### src/rtl/uart_frame_tx.sv
// Periodic telemetry framer: snapshots NUM_CH channels and streams SYNC, LE payload, optional
// checksum and SYNC into a byte UART transmitter, interleaving echoed rx bytes at byte boundaries.
module uart_frame_tx #(
    parameter int          NUM_CH  = 4,
    parameter int          CH_W    = 32,
    parameter int          PERIOD  = 262144,
    parameter int          GAP_CYC = 255,
    parameter logic [7:0]  SYNC    = 8'h0A,
    parameter int          CHK_EN  = 1
) (
    input  logic                     clk,
    input  logic                     rst_n,
    input  logic                     en,
    input  logic                     frame_trig,
    input  logic [NUM_CH*CH_W-1:0]   ch_data,
    input  logic                     rx_valid,
    input  logic [7:0]               rx_data,
    input  logic                     tx_busy,
    output logic                     tx_wr,
    output logic [7:0]               tx_data,
    output logic                     busy,
    output logic                     frame_done,
    output logic                     frame_miss,
    output logic                     echo_ovf
);

    localparam int DW    = NUM_CH * CH_W;
    localparam int PAY_B = DW / 8;
    localparam int FB    = 2 + PAY_B + CHK_EN;
    localparam int IDX_W = $clog2(FB);
    localparam int TMR_W = $clog2(PERIOD);
    localparam int GAP_W = $clog2(GAP_CYC);

    localparam logic [IDX_W-1:0] LAST_IDX = IDX_W'(FB - 1);
    localparam logic [IDX_W-1:0] CHK_IDX  = IDX_W'(PAY_B + 1);
    localparam logic [TMR_W-1:0] TMR_LAST = TMR_W'(PERIOD - 1);
    localparam logic [GAP_W-1:0] GAP_LAST = GAP_W'(GAP_CYC - 1);

    typedef enum logic [2:0] {
        S_IDLE,
        S_LOAD,
        S_SEND,
        S_WAIT,
        S_ECHO
    } state_t;

    state_t             state;
    state_t             next_state;
    logic [TMR_W-1:0]   timer;
    logic               pending;
    logic [DW-1:0]      snap;
    logic [IDX_W-1:0]   idx;
    logic [IDX_W-1:0]   idx_nxt;
    logic [7:0]         chk;
    logic [GAP_W-1:0]   gap_cnt;
    logic               echo_full;
    logic [7:0]         echo_byte;
    logic               slot_open;
    logic               finish;
    logic               req;
    logic [7:0]         sel_byte;
    logic               is_pay;

    // Timer wrap and manual trigger in the same cycle collapse into a single request.
    assign req = frame_trig | (en & (timer == TMR_LAST));

    assign slot_open = (state == S_IDLE) || ((state == S_WAIT) && (gap_cnt == GAP_LAST));

    always_comb begin
        next_state = state;
        idx_nxt    = idx;
        finish     = 1'b0;
        case (state)
            S_IDLE: begin
                if (!tx_busy) begin
                    if (echo_full) begin
                        next_state = S_ECHO;
                    end else if (pending) begin
                        next_state = S_LOAD;
                    end
                end
            end
            S_LOAD: begin
                idx_nxt    = '0;
                next_state = S_SEND;
            end
            S_SEND: begin
                next_state = S_WAIT;
            end
            S_WAIT: begin
                // busy doubles as the "frame in flight" flag for echoes issued from IDLE.
                if (slot_open && !tx_busy) begin
                    if (echo_full) begin
                        next_state = S_ECHO;
                    end else if (!busy) begin
                        next_state = S_IDLE;
                    end else if (idx == LAST_IDX) begin
                        next_state = S_IDLE;
                        finish     = 1'b1;
                    end else begin
                        idx_nxt    = idx + 1'b1;
                        next_state = S_SEND;
                    end
                end
            end
            S_ECHO: begin
                next_state = S_WAIT;
            end
            default: begin
                next_state = S_IDLE;
            end
        endcase
    end

    // Byte for the index about to be sent; chk is complete by the time the checksum slot comes up.
    always_comb begin
        sel_byte = SYNC;
        is_pay   = 1'b0;
        for (int k = 0; k < PAY_B; k++) begin
            if (idx_nxt == IDX_W'(k + 1)) begin
                sel_byte = snap[k*8 +: 8];
                is_pay   = 1'b1;
            end
        end
        if ((CHK_EN != 0) && (idx_nxt == CHK_IDX)) begin
            sel_byte = chk;
        end
    end

    always_ff @(posedge clk or negedge rst_n) begin
        if (!rst_n) begin
            state <= S_IDLE;
            idx   <= '0;
        end else begin
            state <= next_state;
            idx   <= idx_nxt;
        end
    end

    always_ff @(posedge clk or negedge rst_n) begin
        if (!rst_n) begin
            timer      <= '0;
            pending    <= 1'b0;
            frame_miss <= 1'b0;
        end else begin
            if (!en || (timer == TMR_LAST)) begin
                timer <= '0;
            end else begin
                timer <= timer + 1'b1;
            end
            // A request landing in LOAD sees the pending slot already being consumed.
            if (req) begin
                if (pending && (state != S_LOAD)) begin
                    frame_miss <= 1'b1;
                end else begin
                    pending <= 1'b1;
                end
            end else if (state == S_LOAD) begin
                pending <= 1'b0;
            end
        end
    end

    always_ff @(posedge clk or negedge rst_n) begin
        if (!rst_n) begin
            snap    <= '0;
            chk     <= '0;
            gap_cnt <= '0;
        end else begin
            if (state == S_LOAD) begin
                snap <= ch_data;
                chk  <= '0;
            end else if ((next_state == S_SEND) && is_pay) begin
                chk <= chk + sel_byte;
            end
            if ((next_state == S_SEND) || (next_state == S_ECHO)) begin
                gap_cnt <= '0;
            end else if (gap_cnt != GAP_LAST) begin
                gap_cnt <= gap_cnt + 1'b1;
            end
        end
    end

    // Echo buffer is released at the end of ECHO, so an rx byte in that same cycle is kept.
    always_ff @(posedge clk or negedge rst_n) begin
        if (!rst_n) begin
            echo_full <= 1'b0;
            echo_byte <= '0;
            echo_ovf  <= 1'b0;
        end else if (state == S_ECHO) begin
            echo_full <= rx_valid;
            if (rx_valid) begin
                echo_byte <= rx_data;
            end
        end else if (rx_valid) begin
            if (echo_full) begin
                echo_ovf <= 1'b1;
            end else begin
                echo_full <= 1'b1;
                echo_byte <= rx_data;
            end
        end
    end

    always_ff @(posedge clk or negedge rst_n) begin
        if (!rst_n) begin
            tx_wr      <= 1'b0;
            tx_data    <= '0;
            busy       <= 1'b0;
            frame_done <= 1'b0;
        end else begin
            tx_wr      <= (next_state == S_SEND) || (next_state == S_ECHO);
            frame_done <= finish;
            if (next_state == S_SEND) begin
                tx_data <= sel_byte;
            end else if (next_state == S_ECHO) begin
                tx_data <= echo_byte;
            end
            if (state == S_LOAD) begin
                busy <= 1'b1;
            end else if (finish) begin
                busy <= 1'b0;
            end
        end
    end

endmodule

### config.mk
export PLATFORM = ihp-sg13g2
export DESIGN_NAME = uart_frame_tx
export DESIGN_NICKNAME = d
export VERILOG_FILES = /design/src/rtl/uart_frame_tx.sv
export SDC_FILE = /design/constraint.sdc
export NUM_CORES = 1
export LEC_CHECK = 0
export ABC_AREA = 1
export ABC_CLOCK_PERIOD_IN_PS = 4400
export BUFFER_PORTS_ARGS = -buffer_cell sg13g2_buf_2
export CAP_MARGIN = 25
export CORE_ASPECT_RATIO = 2
export CORE_MARGIN = 20
export CORE_UTILIZATION = 45
export DETAILED_ROUTE_END_ITERATION = 12
export PLACE_DENSITY = 0.71
export SKIP_LAST_GASP = 1
export SLEW_MARGIN = 10
export SYNTH_ARGS = -nofsm -noshare
export SYNTH_HDL_FRONTEND = slang
export SYNTH_SLANG_ARGS = --single-unit
### constraint.sdc
create_clock -name clk -period 4.4 [get_ports clk]
set_clock_uncertainty 0.2 [all_clocks]
set_input_delay 1.32 -clock clk [delete_from_list [all_inputs] [get_ports clk]]
set_output_delay 1.32 -clock clk [all_outputs]
set_load 0.005 [all_outputs]
==> qor.csv, run 1 <==
metric,value,unit
status,finished with violations,
failing checks,max-fanout violations,
die outline area,54000,sq um
post-synthesis xor/xnor area fraction,0.267,%
DP Area,18000,sq um
GR Util Metal2,24.9,%
"Seq/Total Area, Yosys",57.9,%
Well Taps,0,
synthesized area,16300,sq um
Netlist cell types,37,
IO Port Bufs,154,
crit path capture,chk[7]$_DFFE_PN0P_,
Setup TNS,0,ns
Mean Syn Cell Area,19.2,sq um
WS Path Type,in -> reg,
GR Util Metal3,12.2,%
# rows,70,
"Area growth, synth to finish",19.6,%
CTS tree,done,
number of H-tree levels,5,
largest family of logic cells by synthesized area,simple AND/OR/NAND/NOR gates,
antenna-violating nets left,0,
Mapped Nets,991,
initial core utilization,45.9,%
power density over cell area,318,nW/um^2
busiest grt layer,Metal2,
CTS buffer count,49,
R2R setup slack,1.23,ns
initial antenna violation count,0,
number of global-route vias before repair,7187,
share of layout cells above drive strength 1,24.8,%
crit path launch,tx_busy,
multiplexer area fraction after synthesis,14.0,%
reg2reg end,chk[7]$_DFFE_PN0P_,
Leak,1140,nW
gr ovfl total,0,
buffer count from post-CTS setup fixing,0,
Synth Instances,849,
clock tree buffer depth,3,
final instance area,19500,sq um
drt drc,0,
Placer Congestion,0.545,
crit path max fanout,7,
Ports,155,
Slowest Stage Delay on Critical Path,0.31,ns
min-delay worst type,reg -> reg,
CTS Hold Bufs,0,
# diodes,0,
CTS root buf,buf_8,
post-synth top area share,57.9,%
Slew @ Worst Pin,0.378,ns
post-synthesis register bit count,193,
first-pass iteration count of the detailed router,4,
endpoints failing setup,0,
GRT Metal4 Usage,0.667,%
Final Hold Fails,0,
unrepaired setup endpoints after global routing,no,
Clock Pin Slew Worst Setup and Hold Paths,0.03,ns
most common library cells after synthesis,"dfrbpq_1 (193), mux2_1 (126), nand2_1 (109)",
Iter 0 DRT Violations,454,
CP max-delay cell,nor2_1,
Resized cells post-CTS,0,
Required @ worst endpoint,4.45,ns
final hold slack,0.0686,ns
synth warn,1,
worst endpoint data arrival time,3.93,ns
"top cells by area, synth","dfrbpq_1 (58%), mux2_1 (14%), nand2_1 (4.8%)",
NumNets Final,1241,
R2R cell count,31,
"most used cell, CP",nand2_2,
RR Startpoint,state[2]$_DFF_PN0_,
Skew-Pair Late Insertion Delay,0.38,ns
first-pass GRT wire length,53200,microns
Die W,175,microns
Peak VDD IR,16100,uV
biggest area consumer among synthesized cells,dfrbpq_1,
DR WL/cell,32.7,microns
clock sink count,193,
fmax,0.258,GHz
# Max-Cap Violations,0,
period utilization,88.1,%
Worst Setup Start Kind,input pin,
max-fanout violation count,1,
Via density,6.37,
Rel. slew slack,84.9,%
DP HPWL,29700,microns
compound-gate portion of the synthesized area,6.03,%
Total Wirelength,35900,microns
Die Span Y,309,microns
vias post-DR,6998,
minimum clock period,3.87,ns
largest net degree at the start of global routing,17,
Crit. End Element,flip-flop,
Post-synth top flop,dfrbpq_1,
gr usage total,9.01,%
core box area,35600,sq um
most frequent cell after synthesis,dfrbpq_1,
simple-gate area share of the yosys netlist,17.5,%
Final Max Tran Viols,0,
registers in the layout, indices dropped and copies added, names as in the netlist:
signal	flops
snap	128
timer	18
chk	8
echo_byte	8
gap_cnt	8
tx_data	8
idx	5
state	3
busy	1
echo_full	1
echo_ovf	1
frame_done	1
frame_miss	1
pending	1
tx_wr	1
cell families after synthesis:
logic type             after synthesis
flip-flops                         193
AND/OR/NAND/NOR                    327
buffers and inverters              105
multiplexers                       126
AO/OA/AOI/OAI                       95
XOR/XNOR                             3
layout make-up:
| type | count | area, sq um |
|---|---|---|
| fill | 1929 | 16000 |
| sequential | 193 | 9450 |
| multi-input combinational | 551 | 6180 |
| timing repair buffer | 225 | 1910 |
| clock buffer | 49 | 1500 |
| inverter | 79 | 464 |
| clock inverter | 1 | 5.44 |
power by group:
group          internal (mW)  switching (mW)
Combinational          0.576           0.370
Clock                   1.08           0.529
Sequential              3.33           0.312
Total                   4.99            1.21
worst min path at each step:
stage                        from                 end  slack (ns)  depth (start not counted)
2_1_floorplan  timer[0]$_DFF_PN0_  timer[0]$_DFF_PN0_        0.04                          1
3_3_place_gp   timer[0]$_DFF_PN0_  timer[0]$_DFF_PN0_        0.06                          1
3_5_place_dp   timer[0]$_DFF_PN0_  timer[0]$_DFF_PN0_        0.06                          1
4_1_cts        timer[0]$_DFF_PN0_  timer[0]$_DFF_PN0_        0.07                          1
5_1_grt        timer[0]$_DFF_PN0_  timer[0]$_DFF_PN0_        0.09                          1
6_report       timer[0]$_DFF_PN0_  timer[0]$_DFF_PN0_        0.07                          1
placed cells by master (no fill, tap or decap), types with 3 or more instances in the layout:
master      n
dfrbpq_1  193
buf_2     154
mux2_1    126
nand2_1   109
buf_1      71
inv_1      69
nor2_1     58
a22oi_1    36
buf_8      33
nor3_1     32
nand2_2    30
nand3_1    29
a21oi_1    27
o21ai_1    21
nor2_2     20
buf_16     16
nand4_1    13
nor2b_1     8
a221oi_1    8
inv_2       7
nand2b_1    6
inv_4       4
and4_1      4
and2_1      4
nor4_1      3
critical path: cells and delay by family:
kind	cells	cell delay (ns)
AOI/OAI and AO/OA	3	0.34
buffers and inverters	4	0.33
and+or+nand+nor	24	1.95
through the flow:
| step | utilization, % | total power, mW | worst slack (ns) | instances |
|---|---|---|---|---|
| floorplan | - | 4.23 | 0.706 | 849 |
| detailed placement | 50.6 | 4.62 | 0.205 | 1048 |
| CTS | 54.9 | 6.23 | 0.623 | 1098 |
| global route | 54.9 | 6.43 | 0.305 | 1098 |
| global placement | 50.6 | 4.60 | 0.317 | 1048 |
| finish | 54.9 | 6.20 | 0.525 | 1098 |
metal layers:
metal	up-vias	wire, microns
Metal5	-	0
Metal4	0	2450
Metal3	224	13800
Metal2	3213	19600
Metal1	3561	-
Note: power is estimated with default switching activity, not from simulation.
==> run 2, diff against run 1 <==
--- a/config.mk
+++ b/config.mk
@@ -8,14 +8,12 @@
 export ABC_AREA = 1
 export ABC_CLOCK_PERIOD_IN_PS = 4400
 export BUFFER_PORTS_ARGS = -buffer_cell sg13g2_buf_2
-export CAP_MARGIN = 25
 export CORE_ASPECT_RATIO = 2
 export CORE_MARGIN = 20
 export CORE_UTILIZATION = 45
 export DETAILED_ROUTE_END_ITERATION = 12
 export PLACE_DENSITY = 0.71
 export SKIP_LAST_GASP = 1
-export SLEW_MARGIN = 10
 export SYNTH_ARGS = -nofsm -noshare
 export SYNTH_HDL_FRONTEND = slang
 export SYNTH_SLANG_ARGS = --single-unit
==> constraint.sdc (replaced) <==
create_clock -name clk -period 4.4 [get_ports clk]
set_clock_uncertainty 0.2 [all_clocks]
set_input_delay 0.22 -clock clk [delete_from_list [all_inputs] [get_ports clk]]
set_output_delay 0.22 -clock clk [all_outputs]
set_load 0.005 [all_outputs]
==> run 2 against run 1 <==
  * The flow still finishes with violations (max-fanout violations)
  * Clock power about the same
  * Die area unchanged
  * Sequential power about the same
  * Critical path depth decreased by 2
  * Setup slack improved by 0.45 ns
==> qor.csv, run 2 (same netlist as run 1, synthesis figures left out) <==
metric,value,unit,change
status,finished with violations,,
failing checks,max-fanout violations,,
initial core utilization,45.9,%,unchanged
unrepaired setup endpoints after global routing,no,,
DP HPWL,28500,microns,-3.9%
"most used cell, CP",nand2_2,,
first-pass iteration count of the detailed router,4,,unchanged
number of global-route vias before repair,7767,,+8.1%
Iter 0 DRT Violations,439,,-3.3%
vias post-DR,7608,,+8.7%
power density over cell area,288,nW/um^2,-9.4%
DP Area,18000,sq um,about the same
CTS buffer count,49,,unchanged
min-delay worst type,reg -> reg,,
clock tree buffer depth,3,,unchanged
Logic pwr share,16.7,%,+1.4 points
die outline area,54000,sq um,unchanged
Die W,175,microns,unchanged
CTS root buf,buf_8,,
Well Taps,0,,unchanged
Slowest Stage Delay on Critical Path,0.36,ns,+0.05 ns
initial antenna violation count,0,,unchanged
WS Path Type,in -> reg,,
Setup TNS,0,ns,unchanged
Net Sw Power,1.22,mW,+0.40%
# rows,70,,unchanged
Die Span Y,309,microns,unchanged
minimum clock period,3.42,ns,-0.451 ns
Total Wirelength,38500,microns,+7.3%
Peak VDD IR,5030,uV,-69%
Ports,155,,unchanged
Placer Congestion,0.537,,-1.5%
Required @ worst endpoint,4.45,ns,about the same
"Area growth, synth to finish",33.7,%,
Clock Pin Slew Worst Setup and Hold Paths,0.03,ns,about the same
largest net degree at the start of global routing,17,,unchanged
antenna-violating nets left,0,,unchanged
"commonest non-fill, non-tap cells in the layout","dfrbpq_1 (193), buf_2 (154), dlygate4sd3_1 (142)",,
Leak,1060,nW,-6.9%
Largest regs,"snap x128, timer x18",,
core box area,35600,sq um,unchanged
"commonest non-fill, non-tap cell in the layout",dfrbpq_1,,
gr usage total,9.57,%,+0.56 points
Worst Setup Start Kind,input pin,,
Reg power frac,57.5,%,-1.3 points
worst endpoint data arrival time,3.48,ns,-0.45 ns
crit path max fanout,8,,+1
IO Port Bufs,154,,unchanged
fmax,0.292,GHz,+13%
Rel. slew slack,81.3,%,-3.6 points
Sw Ratio,19.4,%,-0.16 points
drt drc,0,,unchanged
Clock power frac,25.8,%,-0.2 points
R2R setup slack,1.01,ns,-0.22 ns
share of layout cells above drive strength 1,22.0,%,-2.8 points
DR WL/cell,31.1,microns,-4.9%
endpoints failing setup,0,,unchanged
# diodes,0,,unchanged
Largest Register,snap,,
period utilization,77.8,%,-10 points
area of the multi-input gates,6180,sq um,unchanged
Crit. End Element,flip-flop,,
Final Max Tran Viols,0,,unchanged
number of H-tree levels,5,,unchanged
Reg area,9450,sq um,unchanged
CP max-delay cell,dlygate4sd3_1,,
clock sink count,193,,unchanged
final hold slack,0.0652,ns,-0.00333 ns
first-pass GRT wire length,57000,microns,+7.2%
buffer count from post-CTS setup fixing,0,,unchanged
gr ovfl total,0,,unchanged
fill count,1707,,-12%
CTS Hold Bufs,142,,+142
CTS tree,done,,
Skew-Pair Late Insertion Delay,0.38,ns,about the same
Via density,6.15,,-3.6%
Slew @ Worst Pin,0.468,ns,+0.0906 ns
NumNets Final,1381,,+11%
final instance area,21800,sq um,+12%
Resized cells post-CTS,0,,unchanged
# Max-Cap Violations,0,,unchanged
number of flip-flops under the largest register name,128,,unchanged
Final Hold Fails,0,,unchanged
Internal,5.06,mW,+1.5%
Pwr Total,6.28,mW,+1.3%
max-fanout violation count,1,,unchanged
run 2: cell count changes in the layout (fill, tap and decap cells not counted), sizes merged:
cell         before  now
buf             274  272
dlygate4sd3       0  142
run 2: cell type report:
type                       count  area share, %
clock buffer                  49           6.89
timing repair buffer         365           19.3
multi-input combinational    551           28.3
clock inverter                 1         0.0249
inverter                      79           2.13
sequential                   193           43.3
run 2: through the flow:
step                      util [%]  worst slack [ns]  cells
final                         61.4             0.977   1238
after global routing          61.4             0.733   1238
after CTS                     61.4              1.04   1238
after detailed placement      50.6              1.03   1046
after global placement        50.6              1.04   1046
after floorplan                  -              1.80    849
run 2: final timing paths:
check                                         from                      to  depth (start not counted)
worst max-delay path                       tx_busy      chk[7]$_DFFE_PN0P_                         29
worst min-delay path            timer[0]$_DFF_PN0_      timer[0]$_DFF_PN0_                          1
worst max register to register  state[1]$_DFF_PN0_      chk[7]$_DFFE_PN0P_                         26
worst min register to register  timer[0]$_DFF_PN0_      timer[0]$_DFF_PN0_                          1
max in group asynchronous                    rst_n    snap[88]$_DFFE_PN0P_                          7
min in group asynchronous                    rst_n  tx_data[7]$_DFFE_PN0P_                          2
run 2: routing by layer:
metal	up-vias	wire (microns)	share of wire, %	track usage, %
Metal2	3546	21600	56	27.0
Metal4	4	2270	5.9	0.709
Metal3	219	14500	38	12.5
Metal5	-	35	0.091	0
Metal1	3839	-	-	-
run 2: power by group through the flow:
| stage | combinational, mW | clock, mW | sequential (mW) |
|---|---|---|---|
| after global placement | 0.931 | 0 | 3.63 |
| after floorplan | 0.723 | 0 | 3.50 |
| after detailed placement | 0.942 | 0 | 3.63 |
| after global routing | 1.14 | 1.70 | 3.66 |
| after CTS | 1.03 | 1.62 | 3.61 |
| final | 1.05 | 1.62 | 3.61 |
run 2: critical path, delay by kind of cell:
family          cells  cell delay, ns
compound gates      2            0.55
buf+inv             5            0.74
simple gates       22            1.95
==> run 3, diff against run 2 <==
--- a/config.mk
+++ b/config.mk
@@ -5,14 +5,14 @@
 export SDC_FILE = /design/constraint.sdc
 export NUM_CORES = 1
 export LEC_CHECK = 0
-export ABC_AREA = 1
-export ABC_CLOCK_PERIOD_IN_PS = 4400
+export ABC_AREA = 0
+export ABC_CLOCK_PERIOD_IN_PS = 2850
 export BUFFER_PORTS_ARGS = -buffer_cell sg13g2_buf_2
 export CORE_ASPECT_RATIO = 2
 export CORE_MARGIN = 20
 export CORE_UTILIZATION = 45
 export DETAILED_ROUTE_END_ITERATION = 12
-export PLACE_DENSITY = 0.71
+export PLACE_DENSITY = 0.73
 export SKIP_LAST_GASP = 1
 export SYNTH_ARGS = -nofsm -noshare
 export SYNTH_HDL_FRONTEND = slang
==> constraint.sdc (replaced) <==
create_clock -name clk -period 2.85 [get_ports clk]
set_clock_uncertainty 0.2 [all_clocks]
set_input_delay 0.1425 -clock clk [delete_from_list [all_inputs] [get_ports clk]]
set_output_delay 0.1425 -clock clk [all_outputs]
set_load 0.005 [all_outputs]
==> run 3 against run 2 <==
  * The run ends with max-fanout violations, negative setup slack unresolved
  * Clock-buffer cell count is the same
  * Hold slack better by 0.017 ns
  * Non-clock buffer count up 272
  * Via count increased by 39%
  * Sequential power is 56% higher
  * Largest cell class unchanged
==> qor.csv, run 3 <==
metric,value,unit,change
Required @ worst endpoint,2.83,ns,-1.62 ns
CTS tree,done,,
unrepaired setup endpoints after global routing,yes,,
synth warn,1,,unchanged
Ports,155,,unchanged
CTS buffer count,49,,unchanged
Synth Instances,1019,,+20%
Clock Pin Slew Worst Setup and Hold Paths,0.02,ns,about the same
fmax,0.319,GHz,
failing checks,"max-fanout violations, negative setup slack",,
"Seq/Total Area, Yosys",50.2,%,-7.7 points
initial antenna violation count,0,,unchanged
Netlist cell types,37,,unchanged
Crit. End Element,flip-flop,,
first-pass GRT wire length,78000,microns,+37%
number of global-route vias before repair,10525,,+36%
antenna-violating nets left,0,,unchanged
Well Taps,0,,unchanged
most frequent cell after synthesis,dfrbpq_1,,
final instance area,27000,sq um,+24%
Die W,185,microns,+5.7%
period utilization,110,%,
status,finished with violations,,
crit-path leading delay family,compound AO/OA/AOI/OAI gates,,
Total Wirelength,52800,microns,+37%
Mapped Nets,1161,,+17%
gr ovfl total,0,,unchanged
clock tree buffer depth,3,,unchanged
worst endpoint data arrival time,3.11,ns,-0.37 ns
Slew @ Worst Pin,0.353,ns,-0.115 ns
DP HPWL,37400,microns,+31%
endpoints failing setup,5,,+5
"commonest non-fill, non-tap cell in the layout",buf_1,,
minimum clock period,3.14,ns,
buffers plus inverters on the worst setup path,7,,+2
Mean Syn Cell Area,18.5,sq um,-3.9%
gr usage total,11.6,%,+2.1 points
Via density,6.54,,+6.4%
Largest Register,snap,,
share of layout cells above drive strength 1,20.9,%,-1.0 points
Peak VDD IR,12600,uV,+150%
IO Port Bufs,154,,unchanged
"commonest non-fill, non-tap cells in the layout","buf_1 (265), buf_2 (208), dfrbpq_1 (189)",,
biggest area consumer among synthesized cells,dfrbpq_1,,
fill count,1802,,+5.6%
Pwr Total,11.1,mW,+78%
most common library cells after synthesis,"dfrbpq_1 (193), mux2_1 (156), nand2_1 (71)",,
R2R cell count,21,,-19%
Worst Setup Start Kind,flip-flop,,
first-pass iteration count of the detailed router,4,,unchanged
Slowest Stage Delay on Critical Path,0.20,ns,-0.16 ns
"Area growth, synth to finish",43.6,%,
Metal2 WL,27700,microns,+28%
largest net degree at the start of global routing,17,,unchanged
Rel. slew slack,85.9,%,+4.6 points
"most used cell, CP",buf_2,,
Skew-Pair Late Insertion Delay,0.30,ns,-0.08 ns
Final Max Tran Viols,0,,unchanged
Final Hold Fails,0,,unchanged
post-synthesis register bit count,193,,unchanged
routed wl Metal3,18500,microns,+27%
vias post-DR,10610,,+39%
# Max-Cap Violations,0,,unchanged
number of H-tree levels,5,,unchanged
DR WL/cell,32.5,microns,+4.7%
crit-path cells,"buf_2, nand3b_1, or3_1, buf_2, o21ai_1, a221oi_1, buf_8, a22oi_1, o21ai_1, nor4_2, buf_2, inv_1, a221oi_1, buf_2, a22oi_1, a221oi_1, a22oi_1, buf_2, o21ai_1, mux2_1, nand2_1",,
crit path max fanout,6,,-2
CTS root buf,buf_16,,
WS Path Type,reg -> reg,,
Metal4 WL,6600,microns,+190%
drt drc,0,,unchanged
die outline area,60800,sq um,+13%
"top cells by area, synth","dfrbpq_1 (50%), mux2_1 (15%), o21ai_1 (3.1%)",,
Leak,1140,nW,+7.8%
Die Span Y,329,microns,+6.5%
CP max-delay cell,or3_1,,
DP Area,21900,sq um,+22%
min-delay worst type,reg -> reg,,
NumNets Final,1766,,+28%
R2R setup slack,-0.29,ns,-1.30 ns
max-fanout violation count,1,,unchanged
Non-Filler Instances,1623,,+31%
initial core utilization,46.0,%,+0.078 points
synthesized area,18800,sq um,+15%
# rows,75,,+7.1%
Crit. path cell count,21,,-28%
core box area,41000,sq um,+15%
# diodes,0,,unchanged
post-synth top area share,50.2,%,-7.7 points
hold depth,1,,unchanged
clock sink count,193,,unchanged
placed insts,1390,,+33%
number of flip-flops under the largest register name,128,,unchanged
Post-synth top flop,dfrbpq_1,,
power density over cell area,412,nW/um^2,+43%
final hold slack,0.0821,ns,+0.0168 ns
Iter 0 DRT Violations,905,,+110%
worst setup margin,-0.285,ns,-1.26 ns
Placer Congestion,0.553,,+3.0%
Largest regs,"snap x128, timer x18",,
[run 3: cell type report]
cell class	count	area, sq um	area share (%)
timing repair buffer	637	6580	24.3
multi-input combinational	710	8570	31.7
sequential	193	9460	35.0
clock inverter	1	5.44	0.0201
inverter	33	198	0.731
clock buffer	49	2220	8.22
[run 3: power by group]
group | total, mW | switching, mW | internal, mW
Sequential | 5.64 | 0.545 | 5.10
Combinational | 2.02 | 0.833 | 1.19
Clock | 3.49 | 0.994 | 2.49
[run 3: per-stage QoR]
stage | util [%] | TNS [ns] | setup WS, ns
2_1_floorplan | - | -0.157 | -0.0891
3_3_place_gp | 53.5 | -0.750 | -0.285
3_5_place_dp | 53.5 | -1.01 | -0.342
4_1_cts | 65.4 | -0.797 | -0.207
5_1_grt | 66.0 | -1.77 | -0.488
6_report | 66.0 | -0.792 | -0.285
[run 3: path summary, 6_finish.rpt]
check                                startpoint                    to
setup / recovery             state[0]$_DFF_PN0_    chk[7]$_DFFE_PN0P_
hold / removal             echo_ovf$_DFFE_PN0P_  echo_ovf$_DFFE_PN0P_
setup reg to reg             state[0]$_DFF_PN0_    chk[7]$_DFFE_PN0P_
hold reg to reg            echo_ovf$_DFFE_PN0P_  echo_ovf$_DFFE_PN0P_
max in group asynchronous                 rst_n  snap[86]$_DFFE_PN0P_
min in group asynchronous                 rst_n  snap[76]$_DFFE_PN0P_
[run 3: per-layer routing]
layer / GRT usage, % / share of wire [%]
Metal2: 31.8 / 52
Metal4: 2.93 / 13
Metal3: 14.1 / 35
Metal5: 0 / 0.025
[run 3: cells by family after synthesis]
group	synth area share (%)
compound gates	10.8
xor+xnor	2.39
buf+inv	5.19
flops	50.2
mux	15.0
simple gates	16.3
[run 3: what timing repair did]
| item | CTS | global route |
|---|---|---|
| endpoints found under the setup margin | 5 | 9 |
| pin swaps | 27 | 47 |
| setup buffers | 29 | 24 |
| resized for setup | 25 | 37 |
| hold endpoints to repair | 147 | 0 |
| hold buffers | 140 | 0 |
